### config.mk
export PLATFORM = ihp-sg13g2
export DESIGN_NAME = uart_rx_sample_ctrl
export DESIGN_NICKNAME = d
export VERILOG_FILES = /design/src/rtl/uart_rx_ctrl_pkg.sv /design/src/rtl/uart_baud_tick_gen.sv /design/src/rtl/uart_rx_sample_ctrl.sv
export SDC_FILE = /design/constraint.sdc
export NUM_CORES = 1
export LEC_CHECK = 0
export ABC_CLOCK_PERIOD_IN_PS = 1970
export BUFFER_PORTS_ARGS = -buffer_cell sg13g2_buf_2
export CORE_AREA = 17 17 180 183
export CTS_CLUSTER_DIAMETER = 80
export DETAILED_ROUTE_END_ITERATION = 10
export DIE_AREA = 0 0 197 200
export PLACE_DENSITY_LB_ADDON = 0.3
export SLEW_MARGIN = 20
export SYNTH_ARGS = -nofsm -noshare
export SYNTH_HDL_FRONTEND = slang
export SYNTH_SLANG_ARGS = --single-unit
### constraint.sdc
create_clock -name clk -period 1.97 [get_ports clk]
set_input_delay 0.197 -clock clk [delete_from_list [all_inputs] [get_ports clk]]
set_output_delay 0.197 -clock clk [all_outputs]
set_load 0.01 [all_outputs]
### src/rtl/uart_rx_ctrl_pkg.sv
// Shared types for the UART receive sample controller: FSM state encoding,
// completed-frame status record and the data-bits clamp helper.
package uart_rx_ctrl_pkg;

  typedef enum logic [2:0] {
    ST_IDLE,
    ST_START,
    ST_DATA,
    ST_PARITY,
    ST_STOP
  } rx_state_e;

  // Wide enough for any data_bits value the 4-bit config field can express.
  localparam int STATUS_DATA_W = 15;

  typedef struct packed {
    logic [STATUS_DATA_W-1:0] data;
    logic                     parity_err;
    logic                     framing_err;
    logic                     break_det;
  } frame_status_t;

  function automatic logic [3:0] clamp_data_bits(input logic [3:0] req,
                                                 input logic [3:0] max_bits);
    if (req < 4'd5)
      return 4'd5;
    else if (req > max_bits)
      return max_bits;
    else
      return req;
  endfunction

endpackage

### src/rtl/uart_baud_tick_gen.sv
// Oversample tick generator: down-counter that pulses every max(baud_div,1)
// clocks and is held in reload while restart is high.
module uart_baud_tick_gen #(
  parameter int DIV_WIDTH = 16
) (
  input  logic                 clk,
  input  logic                 rst,
  input  logic                 restart,
  input  logic [DIV_WIDTH-1:0] baud_div,
  output logic                 tick
);

  logic [DIV_WIDTH-1:0] cnt_q;
  logic [DIV_WIDTH-1:0] cnt_d;
  logic [DIV_WIDTH-1:0] reload;

  always_comb begin
    reload = (baud_div == '0) ? '0 : baud_div - DIV_WIDTH'(1);
    tick   = 1'b0;
    cnt_d  = cnt_q;
    if (restart) begin
      cnt_d = reload;
    end else if (cnt_q == '0) begin
      tick  = 1'b1;
      cnt_d = reload;
    end else begin
      cnt_d = cnt_q - DIV_WIDTH'(1);
    end
  end

  always_ff @(posedge clk) begin
    if (rst)
      cnt_q <= '0;
    else
      cnt_q <= cnt_d;
  end

endmodule

### src/rtl/uart_rx_sample_ctrl.sv
// UART receive controller: synchronizes rx, detects start edges, samples each
// bit at its center and emits a one-cycle strobe with the assembled frame.
module uart_rx_sample_ctrl
  import uart_rx_ctrl_pkg::*;
#(
  parameter int OVERSAMPLE    = 16,
  parameter int MAX_DATA_BITS = 8,
  parameter int DIV_WIDTH     = 16
) (
  input  logic                     clk,
  input  logic                     rst,
  input  logic                     enable,
  input  logic [DIV_WIDTH-1:0]     baud_div,
  input  logic [3:0]               data_bits,
  input  logic                     parity_en,
  input  logic                     parity_odd,
  input  logic                     two_stop,
  input  logic                     rx,
  output logic                     busy,
  output logic                     frame_valid,
  output logic [MAX_DATA_BITS-1:0] frame_data,
  output logic                     parity_err,
  output logic                     framing_err,
  output logic                     break_det
);

  localparam int                SCNT_W  = $clog2(OVERSAMPLE);
  localparam logic [SCNT_W-1:0] HALF_M1 = SCNT_W'(OVERSAMPLE / 2 - 1);
  localparam logic [SCNT_W-1:0] OS_M1   = SCNT_W'(OVERSAMPLE - 1);
  localparam logic [3:0]        MAX_DB  = 4'(MAX_DATA_BITS);

  logic                     rx_meta_q, rx_meta_d;
  logic                     rx_s_q, rx_s_d;
  logic                     rx_prev_q, rx_prev_d;
  rx_state_e                state_q, state_d;
  logic [SCNT_W-1:0]        scnt_q, scnt_d;
  logic [3:0]               bit_cnt_q, bit_cnt_d;
  logic                     stop_cnt_q, stop_cnt_d;
  logic [3:0]               db_q, db_d;
  logic                     par_en_q, par_en_d;
  logic                     par_odd_q, par_odd_d;
  logic                     two_stop_q, two_stop_d;
  logic [MAX_DATA_BITS-1:0] shift_q, shift_d;
  logic                     par_acc_q, par_acc_d;
  logic                     par_bit_q, par_bit_d;
  logic                     stop0_q, stop0_d;
  logic                     fe_acc_q, fe_acc_d;
  logic                     frame_valid_q, frame_valid_d;
  frame_status_t            status_q, status_d;

  logic tick;
  logic fall;
  logic center;
  logic fe_next;
  logic first_stop;

  uart_baud_tick_gen #(
    .DIV_WIDTH (DIV_WIDTH)
  ) u_tick (
    .clk      (clk),
    .rst      (rst),
    .restart  (state_q == ST_IDLE),
    .baud_div (baud_div),
    .tick     (tick)
  );

  always_comb begin
    rx_meta_d     = rx;
    rx_s_d        = rx_meta_q;
    rx_prev_d     = rx_s_q;
    fall          = rx_prev_q & ~rx_s_q;
    center        = tick && (scnt_q == OS_M1);
    fe_next       = fe_acc_q | ~rx_s_q;
    first_stop    = stop_cnt_q ? stop0_q : rx_s_q;

    state_d       = state_q;
    scnt_d        = scnt_q;
    bit_cnt_d     = bit_cnt_q;
    stop_cnt_d    = stop_cnt_q;
    db_d          = db_q;
    par_en_d      = par_en_q;
    par_odd_d     = par_odd_q;
    two_stop_d    = two_stop_q;
    shift_d       = shift_q;
    par_acc_d     = par_acc_q;
    par_bit_d     = par_bit_q;
    stop0_d       = stop0_q;
    fe_acc_d      = fe_acc_q;
    frame_valid_d = 1'b0;
    status_d      = status_q;

    // Bit-period counter shared by DATA/PARITY/STOP; START uses the half period.
    if (state_q != ST_IDLE && state_q != ST_START && tick)
      scnt_d = center ? '0 : scnt_q + SCNT_W'(1);

    case (state_q)
      ST_IDLE: begin
        scnt_d = '0;
        if (enable && fall) begin
          db_d       = clamp_data_bits(data_bits, MAX_DB);
          par_en_d   = parity_en;
          par_odd_d  = parity_odd;
          two_stop_d = two_stop;
          shift_d    = '0;
          par_acc_d  = 1'b0;
          par_bit_d  = 1'b0;
          bit_cnt_d  = '0;
          stop_cnt_d = 1'b0;
          stop0_d    = 1'b1;
          fe_acc_d   = 1'b0;
          state_d    = ST_START;
        end
      end
      ST_START: begin
        if (tick) begin
          if (scnt_q == HALF_M1) begin
            scnt_d  = '0;
            state_d = rx_s_q ? ST_IDLE : ST_DATA;
          end else begin
            scnt_d = scnt_q + SCNT_W'(1);
          end
        end
      end
      ST_DATA: begin
        if (center) begin
          for (int i = 0; i < MAX_DATA_BITS; i++)
            if (bit_cnt_q == 4'(i)) shift_d[i] = rx_s_q;
          par_acc_d = par_acc_q ^ rx_s_q;
          bit_cnt_d = bit_cnt_q + 4'd1;
          if (bit_cnt_q == db_q - 4'd1)
            state_d = par_en_q ? ST_PARITY : ST_STOP;
        end
      end
      ST_PARITY: begin
        if (center) begin
          par_bit_d = rx_s_q;
          state_d   = ST_STOP;
        end
      end
      ST_STOP: begin
        if (center) begin
          if (two_stop_q && !stop_cnt_q) begin
            stop0_d    = rx_s_q;
            fe_acc_d   = fe_next;
            stop_cnt_d = 1'b1;
          end else begin
            frame_valid_d        = 1'b1;
            status_d.data        = STATUS_DATA_W'(shift_q);
            status_d.parity_err  = par_en_q & ((par_acc_q ^ par_bit_q) != par_odd_q);
            status_d.framing_err = fe_next;
            status_d.break_det   = (shift_q == '0) & ~(par_en_q & par_bit_q) & ~first_stop;
            state_d              = ST_IDLE;
          end
        end
      end
      default: state_d = ST_IDLE;
    endcase

    // Disabling aborts the frame silently, even on the final stop sample.
    if (!enable) begin
      state_d       = ST_IDLE;
      frame_valid_d = 1'b0;
      status_d      = status_q;
    end
  end

  always_ff @(posedge clk) begin
    if (rst) begin
      rx_meta_q     <= 1'b1;
      rx_s_q        <= 1'b1;
      rx_prev_q     <= 1'b1;
      state_q       <= ST_IDLE;
      scnt_q        <= '0;
      bit_cnt_q     <= '0;
      stop_cnt_q    <= 1'b0;
      db_q          <= 4'd5;
      par_en_q      <= 1'b0;
      par_odd_q     <= 1'b0;
      two_stop_q    <= 1'b0;
      shift_q       <= '0;
      par_acc_q     <= 1'b0;
      par_bit_q     <= 1'b0;
      stop0_q       <= 1'b1;
      fe_acc_q      <= 1'b0;
      frame_valid_q <= 1'b0;
      status_q      <= '0;
    end else begin
      rx_meta_q     <= rx_meta_d;
      rx_s_q        <= rx_s_d;
      rx_prev_q     <= rx_prev_d;
      state_q       <= state_d;
      scnt_q        <= scnt_d;
      bit_cnt_q     <= bit_cnt_d;
      stop_cnt_q    <= stop_cnt_d;
      db_q          <= db_d;
      par_en_q      <= par_en_d;
      par_odd_q     <= par_odd_d;
      two_stop_q    <= two_stop_d;
      shift_q       <= shift_d;
      par_acc_q     <= par_acc_d;
      par_bit_q     <= par_bit_d;
      stop0_q       <= stop0_d;
      fe_acc_q      <= fe_acc_d;
      frame_valid_q <= frame_valid_d;
      status_q      <= status_d;
    end
  end

  if (MAX_DATA_BITS < STATUS_DATA_W) begin : g_pad
    logic unused_status_msbs;
    assign unused_status_msbs = |status_q.data[STATUS_DATA_W-1:MAX_DATA_BITS];
  end

  assign busy        = (state_q != ST_IDLE);
  assign frame_valid = frame_valid_q;
  assign frame_data  = status_q.data[MAX_DATA_BITS-1:0];
  assign parity_err  = status_q.parity_err;
  assign framing_err = status_q.framing_err;
  assign break_det   = status_q.break_det;

endmodule

==> results of run 1 <==
[layout make-up]
class | instances | share of cell area
clock inverters | 2 | 0.001351
clock buffers | 17 | 0.09300
flip-flops and latches | 62 | 0.3769
tie cells | 62 | 0.05584
repair buffers | 60 | 0.06327
multi-input cells | 319 | 0.4028
inverters | 10 | 0.006755
[cells by family after synthesis]
| group | share of synthesized area |
|---|---|
| buffers and inverters | 0.03507 |
| AND/OR/NAND/NOR | 0.3148 |
| multiplexers | 0.03618 |
| XOR/XNOR | 0.04676 |
| other | 0.001113 |
| flip-flops | 0.4659 |
| AO/OA/AOI/OAI | 0.1002 |
[routing by layer]
layer | global-route usage | vias to the layer above | share of wire
Metal1 | - | 1652 | -
Metal2 | 0.09706 | 1291 | 0.51
Metal3 | 0.07100 | 28 | 0.47
Metal4 | 0 | 0 | 0.017
Metal5 | 0 | - | 0
[stage by stage]
stage	hold WS, ns	cells
2_1_floorplan	0.2624	469
3_3_place_gp	0.2684	513
3_5_place_dp	0.2742	513
4_1_cts	0.06320	532
5_1_grt	0.06166	532
6_report	0.06995	532
[worst max-delay path: stages (launching register included)]
cell and delay (ns):
dfrbpq_1 0.20, or4_1 0.30, nand3b_1 0.24, nor4_2 0.28, nor2_2 0.09, buf_1 0.17, nor3_1 0.15, mux2_1 0.19
[worst paths after layout]
check                to             from  cells after the start  slack (ns)
max          shift_q[7]  u_tick.cnt_q[0]                      7        0.25
min          parity_err              rst                      2        0.07
max reg2reg  shift_q[7]  u_tick.cnt_q[0]                      7        0.25
min reg2reg    fe_acc_q         fe_acc_q                      2        0.28
[cells in the mapped netlist (3+ instances only)]
cell and instances:
dfrbpq_1 62, nand2_1 41, a21oi_1 40, nor2_1 35, nor3_1 26, o21ai_1 21, nand3_1 17, and2_1 16
nor2b_1 15, nand2b_1 14, mux2_1 13, xnor2_1 13, inv_1 10, buf_1 9, nor4_2 8, or2_1 8
xor2_1 8, nand4_1 6, nor4_1 6, and3_1 4, a21o_1 3, a22oi_1 3, buf_4 3, nand3b_1 3
or4_1 3
[sequential cells by signal (all words and copies together) (netlist names), 3 cells and up]
signal,count
bit_cnt_q,4
shift_q,8
scnt_q,4
db_q,4
frame_data,8
state_q,3
u_tick.cnt_q,16
[where the power goes]
part | internal (W) | switching (W)
combinational | 0.0000577 | 0.0000794
sequential | 0.00172 | 0.0000126
clock | 0.00122 | 0.000450
==> metrics, run 1 <==
die area 39,400 µm²; Final Max Tran Viols 0; cells after synthesis 408; main area contributors after synthesis dfrbpq_1 47%, a21oi_1 5.6%, nand2_1 4.6%; postcts setup bufs 0; clock slew at reported path FFs 0.03 ns; CTS tree built; dpl ws 0.2436 ns; routed vias 2,971; Placer Congestion 0.4949; clock sink total 62; PwrDens 438.4 nW/µm²; Yosys reg bits 62; kind of start point of the critical path flip-flop; WL Metal3 5.395 mm; Worst setup EP type flip-flop; WP data required 2.15 ns; Top-Level Pins 40; crit path max fanout 8; Initial Utilization 0.2465; max-fanout violation count 1; Finished Cell Area 8058 µm²; Post-DP HPWL 8.887 mm; Yosys warning count 1; Fin Clk Skew 0.008305 ns; Routed Antenna Nets 0; DRC 0; RSZ-0062 raised after global routing false; area taken by flip-flops and latches 3037 µm²; total power draw 0.003532 W; Sum Neg Setup Slack 0 ns; multi-input logic area 3246 µm²; Period minus WS final 1.719 ns; Metal2 wire length 5.877 mm; status finished, violations left; DP Area 7298 µm²; first-pass GRT wire length 18.73 mm; worst-case clock buffer depth 2; initial DRC count 89; synthesized area 6519 µm²; routed wire length 11.47 mm; Tapcells 0; post-synth top area share 0.4659; HP Class input port to flip-flop; Chip Height 200 µm; # rows 43; Slew HR 0.8495; post-cts resize count 0; Worst-Margin Slew 0.3773 ns; VDD IR max 8.476 mV; Final Hold Fails 0; Inserted Diodes 0; most frequent cells in the layout 62 x dfrbpq_1, 62 x tiehi, 41 x nand2_1, 41 x buf_2, 40 x a21oi_1; type of the worst setup path flip-flop to flip-flop; Unique masters post-synth 37; P&R area growth vs syn 23.60%; DR WL/cell 21.56 µm; share of layout cells above drive strength 1 0.1429; Synth Flop Type dfrbpq_1; arrival time worst endpoint 1.89 ns; Clk Latency, worst-skew pair 0.29 ns; failing checks max-fanout violations; cell accounting for the most synthesized area dfrbpq_1; Fmax 0.5818 GHz; MaxCap Viol Count 0; Vias/cell 5.585; die width 197 µm; CTS Buf Count 17; Avg Cell Area, Syn 15.98 µm²; H-tree depth 4; initial antenna violation count 0; Root Driver buf_8; Setup Viol. Count Final 0; Final Util 0.3047; core area 26,450 µm²; Fillers 1,784; largest net degree at the start of global routing 17; Metal4 WL post-DR 196 µm; Leak 1185 nW; IO buf count 39; vias in the first global route 3,226; final worst setup slack 0.2512 ns; DRT Pass-1 Iters 4; GRT Total Usage 0.04130; Post-CTS Hold Fix Bufs 0; Final Net Count 559; Seq/Total Area, Yosys 0.4659; period utilisation layout 0.8725; total grt overflow 0
(Power assumes the default switching activity.)
==> inputs of run 2 (changes only) <==
--- a/config.mk
+++ b/config.mk
@@ -12,6 +12,7 @@
 export DETAILED_ROUTE_END_ITERATION = 10
 export DIE_AREA = 0 0 197 200
 export PLACE_DENSITY_LB_ADDON = 0.3
+export RECOVER_POWER = 25
 export SLEW_MARGIN = 20
 export SYNTH_ARGS = -nofsm -noshare
 export SYNTH_HDL_FRONTEND = slang
==> run 2 against run 1 <==
The flow still finishes with violations (max-fanout violations); utilization down 0.096 points; worst hold slack better by 0.0035 ns; sequential power is essentially flat; non-clock buffer count unchanged; register-to-register slack about the same; combinational power about the same; first-iteration DRC count decreased by 7.9%; die area unchanged; critical path depth unchanged; final cell count stayed put.
==> metrics, run 2 (synthesis gave the netlist of run 1 again) <==
RSZ-0062 raised after global routing false; crit path from u_tick.cnt_q[0]; postcts setup bufs 0; Period minus WS final 1.720 ns; DRC 0; DR WL/cell 21.52 µm; final worst setup slack 0.2496 ns; Setup Viol. Count Final 0; DRT Pass-1 Iters 4; GRT Total Usage 0.04130; CP max-delay cell or4_1; VDD IR max 5.083 mV; largest net degree at the start of global routing 17; Worst R2R Start u_tick.cnt_q[0]; total power draw 0.003532 W; Inserted Diodes 0; P_int 0.002989 W; hold path depth 2; Post-CTS Hold Fix Bufs 0; Post-DP HPWL 8.887 mm; max-fanout violation count 1; Sw Pwr 0.0005410 W; Clk pwr share 0.471; WP data required 2.15 ns; IO buf count 39; Worst-Margin Slew 0.4037 ns; Sum Neg Setup Slack 0 ns; kind of start point of the critical path flip-flop; Final Net Count 559; PwrDens 439.7 nW/µm²; Initial Utilization 0.2465; HP Start rx; CTS Buf Count 17; Routed Antenna Nets 0; Top reg by flops u_tick.cnt_q; Vias/cell 5.607; H-tree depth 4; crit path max fanout 8; Seq pwr share 0.490; dpl ws 0.2436 ns; vias in the first global route 3,226; MaxCap Viol Count 0; initial antenna violation count 0; Placer Congestion 0.4949; Chip Height 200 µm; Switching Share 0.1532; crit-path max cell delay 0.30 ns; total grt overflow 0; Fmax 0.5813 GHz; routed wire length 11.45 mm; Final Max Tran Viols 0; most frequent cells in the layout 62 x dfrbpq_1, 62 x tiehi, 41 x nand2_1; first-pass GRT wire length 18.73 mm; clock sink total 62; logic gate share of total power 0.039; Top-Level Pins 40; Leak 1184 nW; Root Driver buf_8; failing checks max-fanout violations; Fin Clk Skew 0.008277 ns; clock slew at reported path FFs 0.03 ns; routed vias 2,983; worst-case clock buffer depth 2; arrival time worst endpoint 1.90 ns; die width 197 µm; die area 39,400 µm²; post-cts resize count 0; CP Cell Sequence or4_1 -> nand3b_1 -> nor4_2 -> nor2_2 -> buf_1 -> nor3_1 -> mux2_1; # rows 43; share of layout cells above drive strength 1 0.1165; Slew HR 0.8390; max reg flops 16; reg2reg path depth 7; HP Class input port to flip-flop; status finished, violations left; Worst setup EP type flip-flop; CTS tree built; P&R area growth vs syn 23.21%; core area 26,450 µm²; Tapcells 0; Clk Latency, worst-skew pair 0.29 ns; type of the worst setup path flip-flop to flip-flop; initial DRC count 82; Final Hold Fails 0; period utilisation layout 0.8733
==> run 2: power by group through the flow <==
stage | clock [W] | combinational (W) | sequential (W)
2_1_floorplan | 0 | 0.0000956 | 0.00174
3_3_place_gp | 0 | 0.000134 | 0.00174
3_5_place_dp | 0 | 0.000136 | 0.00174
4_1_cts | 0.00170 | 0.000137 | 0.00173
5_1_grt | 0.00175 | 0.000156 | 0.00173
6_report | 0.00167 | 0.000137 | 0.00173
==> run 2: path summary, 6_finish.rpt <==
kind                                    to  slack, ns
worst max-delay path            shift_q[7]       0.25
worst min-delay path             rx_meta_q       0.07
worst max register to register  shift_q[7]       0.25
worst min register to register    fe_acc_q       0.29
==> run 2: per-layer routing <==
layer | routed length [µm] | global-route usage | up-vias
Metal1 | - | - | 1648
Metal4 | 104 | 0 | 0
Metal3 | 5374 | 0.07100 | 27
Metal5 | 0 | 0 | -
Metal2 | 5970 | 0.09706 | 1308
==> run 2: layout make-up <==
| class | instances | area, µm² |
|---|---|---|
| fillers | 1792 | 18420 |
| multi-input cells | 319 | 3246 |
| flip-flops and latches | 62 | 3037 |
| clock buffers | 17 | 749.3 |
| repair buffers | 60 | 484.4 |
| tie cells | 62 | 450.0 |
| inverters | 10 | 54.43 |
| clock inverters | 2 | 10.89 |
==> run 2: metrics by stage <==
step                      instances  instance area [µm²]    util  hold WS [ns]
after floorplan                 469                 6962       -        0.2624
after global placement          513                 7298  0.2759        0.2684
after detailed placement        513                 7298  0.2759        0.2742
after CTS                       532                 8058  0.3047       0.06320
after global routing            532                 8032  0.3037       0.06166
final                           532                 8032  0.3037       0.07348
==> run 2: worst max-delay path: cells and delay by family (launching register included) <==
family / cells / cell delay, ns
AND/OR/NAND/NOR: 5 / 1.06
buffers and inverters: 1 / 0.17
flip-flops: 1 / 0.20
multiplexers: 1 / 0.19
==> inputs of run 3 (changes only) <==
--- a/config.mk
+++ b/config.mk
@@ -7,13 +7,14 @@
 export LEC_CHECK = 0
 export ABC_CLOCK_PERIOD_IN_PS = 1970
 export BUFFER_PORTS_ARGS = -buffer_cell sg13g2_buf_2
-export CORE_AREA = 17 17 180 183
+export CORE_AREA = 17 17 182 185
 export CTS_CLUSTER_DIAMETER = 80
 export DETAILED_ROUTE_END_ITERATION = 10
-export DIE_AREA = 0 0 197 200
+export DIE_AREA = 0 0 199 202
 export PLACE_DENSITY_LB_ADDON = 0.3
 export RECOVER_POWER = 25
 export SLEW_MARGIN = 20
 export SYNTH_ARGS = -nofsm -noshare
 export SYNTH_HDL_FRONTEND = slang
+export SYNTH_HIERARCHICAL = 1
 export SYNTH_SLANG_ARGS = --single-unit
==> run 3 against run 2 <==
The flow still finishes with violations (max-fanout violations); critical path type unchanged; global-route usage increased by 0.13 points; register-to-register slack got worse by 0.13 ns; utilization grew 0.88 points; clock power up 7%; clock-buffer cell count up 13; largest power group is now the clock network; power is 3.5% higher; first-iteration DRC count is 61% higher; fmax shrank 6.9%; non-clock buffer count grew 15; highest routed layer unchanged.
==> metrics, run 3 <==
GRT Total Usage 0.04264; HP Class input port to flip-flop; synthesized area 6650 µm²; Yosys reg bits 62; Worst-Margin Slew 0.4901 ns; Post-CTS Hold Fix Bufs 0; Yosys warning count 4; die width 199 µm; crit path max fanout 6; total grt overflow 0; Final Max Tran Viols 0; first-pass GRT wire length 20.32 mm; routed wire length 12.41 mm; CTS Buf Count 17; Final Net Count 586; clock sink total 62; Cells after DPL 534; WP data required 2.14 ns; main area contributors after synthesis dfrbpq_1 46%, a21oi_1 5.9%, nor3_1 4.8%; H-tree depth 4; routed vias 3,245; logic gate share of total power 0.041; RSZ-0062 raised after global routing false; max-fanout violation count 1; P_int 0.003067 W; type of the worst setup path flip-flop to flip-flop; initial antenna violation count 0; Period minus WS final 1.848 ns; Seq pwr share 0.473; MaxCap Viol Count 0; failing checks max-fanout violations; multi-input logic area 3315 µm²; Switching Share 0.1610; dpl ws 0.09767 ns; period utilisation layout 0.9380; DRC 0; Placer Congestion 0.4473; CTS tree built; Top reg by flops u_tick/cnt_q; # rows 43; Clk pwr share 0.486; most frequent cells in the layout 62 x tiehi, 61 x dfrbpq_1, 58 x buf_1; cell with the most instances after synthesis dfrbpq_1; max reg flops 16; Clk Latency, worst-skew pair 0.29 ns; share of layout cells above drive strength 1 0.1084; Leak 1177 nW; commonest non-fill, non-tap cell in the layout tiehi; Synth Flop Type dfrbpq_1; arrival time worst endpoint 2.02 ns; Fmax 0.5412 GHz; Inserted Diodes 0; DR WL/cell 21.69 µm; core area 26,760 µm²; Metal2 wire length 7.007 mm; initial DRC count 132; highest metal used Metal4; cells after synthesis 427; Tapcells 0; Fillers 1,830; Sum Neg Setup Slack 0 ns; fin cells 572; post-synth top area share 0.4568; largest net degree at the start of global routing 17; Seq/Total Area, Yosys 0.4568; Setup Viol. Count Final 0; Post-DP HPWL 9.637 mm; Fin Clk Skew 0.003305 ns; Avg Cell Area, Syn 15.57 µm²; P&R area growth vs syn 25.76%; Worst setup EP type flip-flop; Vias/cell 5.673; DRT Pass-1 Iters 4; Final Hold Fails 0; IO buf count 39; Metal4 WL post-DR 115 µm; Chip Height 202 µm; PwrDens 437.3 nW/µm²; Slew HR 0.8046; kind of start point of the critical path flip-flop; total power draw 0.003657 W; WL Metal3 5.285 mm; area taken by flip-flops and latches 3039 µm²; Post-synth top cells 62 x dfrbpq_1, 43 x a21oi_1, 43 x nand2_1, 35 x nor3_1, 33 x nor2_1; cell accounting for the most synthesized area dfrbpq_1; Root Driver buf_8; clock slew at reported path FFs 0.03 ns; die area 40,200 µm²; Sw Pwr 0.0005887 W; vias in the first global route 3,311; Top-Level Pins 40; Routed Antenna Nets 0; final worst setup slack 0.1221 ns; status finished, violations left; Unique masters post-synth 34; worst-case clock buffer depth 2; VDD IR max 9.434 mV; WHS 0.07007 ns; Initial Utilization 0.2485
-- run 3: changes by cell type in the layout (fill, tap and decap cells not counted), sizes merged, moves of 7 or more --
cell	change
buf	+28
a221oi	+7
and2	-7
nor3	+8
-- run 3: cell type report --
cell class,instances,area share
clock inverter,2,0.001302
inverter,16,0.01063
sequential,62,0.3634
multi-input combinational,325,0.3964
clock buffer,30,0.1009
tie,62,0.05381
timing repair buffer,75,0.07355
-- run 3: per-stage QoR --
stage                     area (µm²)    util
final                           8363  0.3125
after CTS                       8332  0.3113
after detailed placement        7477  0.2794
after floorplan                 7151       -
after global placement          7477  0.2794
after global routing            8363  0.3125
-- run 3: final timing paths --
kind / startpoint / to / slack (ns) / cells past startpoint
worst min-delay path: rx / rx_meta_q / 0.07 / 2
worst max-delay path: u_tick/cnt_q[0] / shift_q[5] / 0.12 / 9
worst min register to register: rx_meta_q / rx_prev_d / 0.28 / 1
worst max register to register: u_tick/cnt_q[0] / shift_q[5] / 0.12 / 9
-- run 3: per-layer routing --
metal,vias to the layer above,GRT usage
Metal5,-,0
Metal4,0,0
Metal3,24,0.06563
Metal2,1450,0.1089
Metal1,1771,-
-- run 3: cells by family after synthesis --
logic type	Yosys count	share of synthesized area
flops	62	0.4568
buf+inv	38	0.04720
mux	15	0.04093
simple gates	211	0.2914
other cells	2	0.002183
xor+xnor	20	0.04366
compound gates	79	0.1179
-- run 3: critical path, cell delays in order, from the launching register on --
cell and delay [ns]:
dfrbpq_2 0.20, or4_1 0.22, or4_1 0.18, or4_1 0.19
nor2_2 0.08, and4_2 0.23, and4_2 0.24, and2_2 0.15
nand3_1 0.10, mux2_1 0.15
-- run 3: power by group through the flow --
stage,clock network (W),logic (W),registers (W)
floorplan,0,0.000102,0.00174
global placement,0,0.000146,0.00174
detailed placement,0,0.000147,0.00174
CTS,0.00181,0.000149,0.00173
global route,0.00187,0.000171,0.00173
finish,0.00178,0.000150,0.00173
-- run 3: what timing repair did --
action | in CTS | in global routing
setup endpoints to repair | 0 | 16
gates resized for setup | 0 | 4
setup buffers | 0 | 6
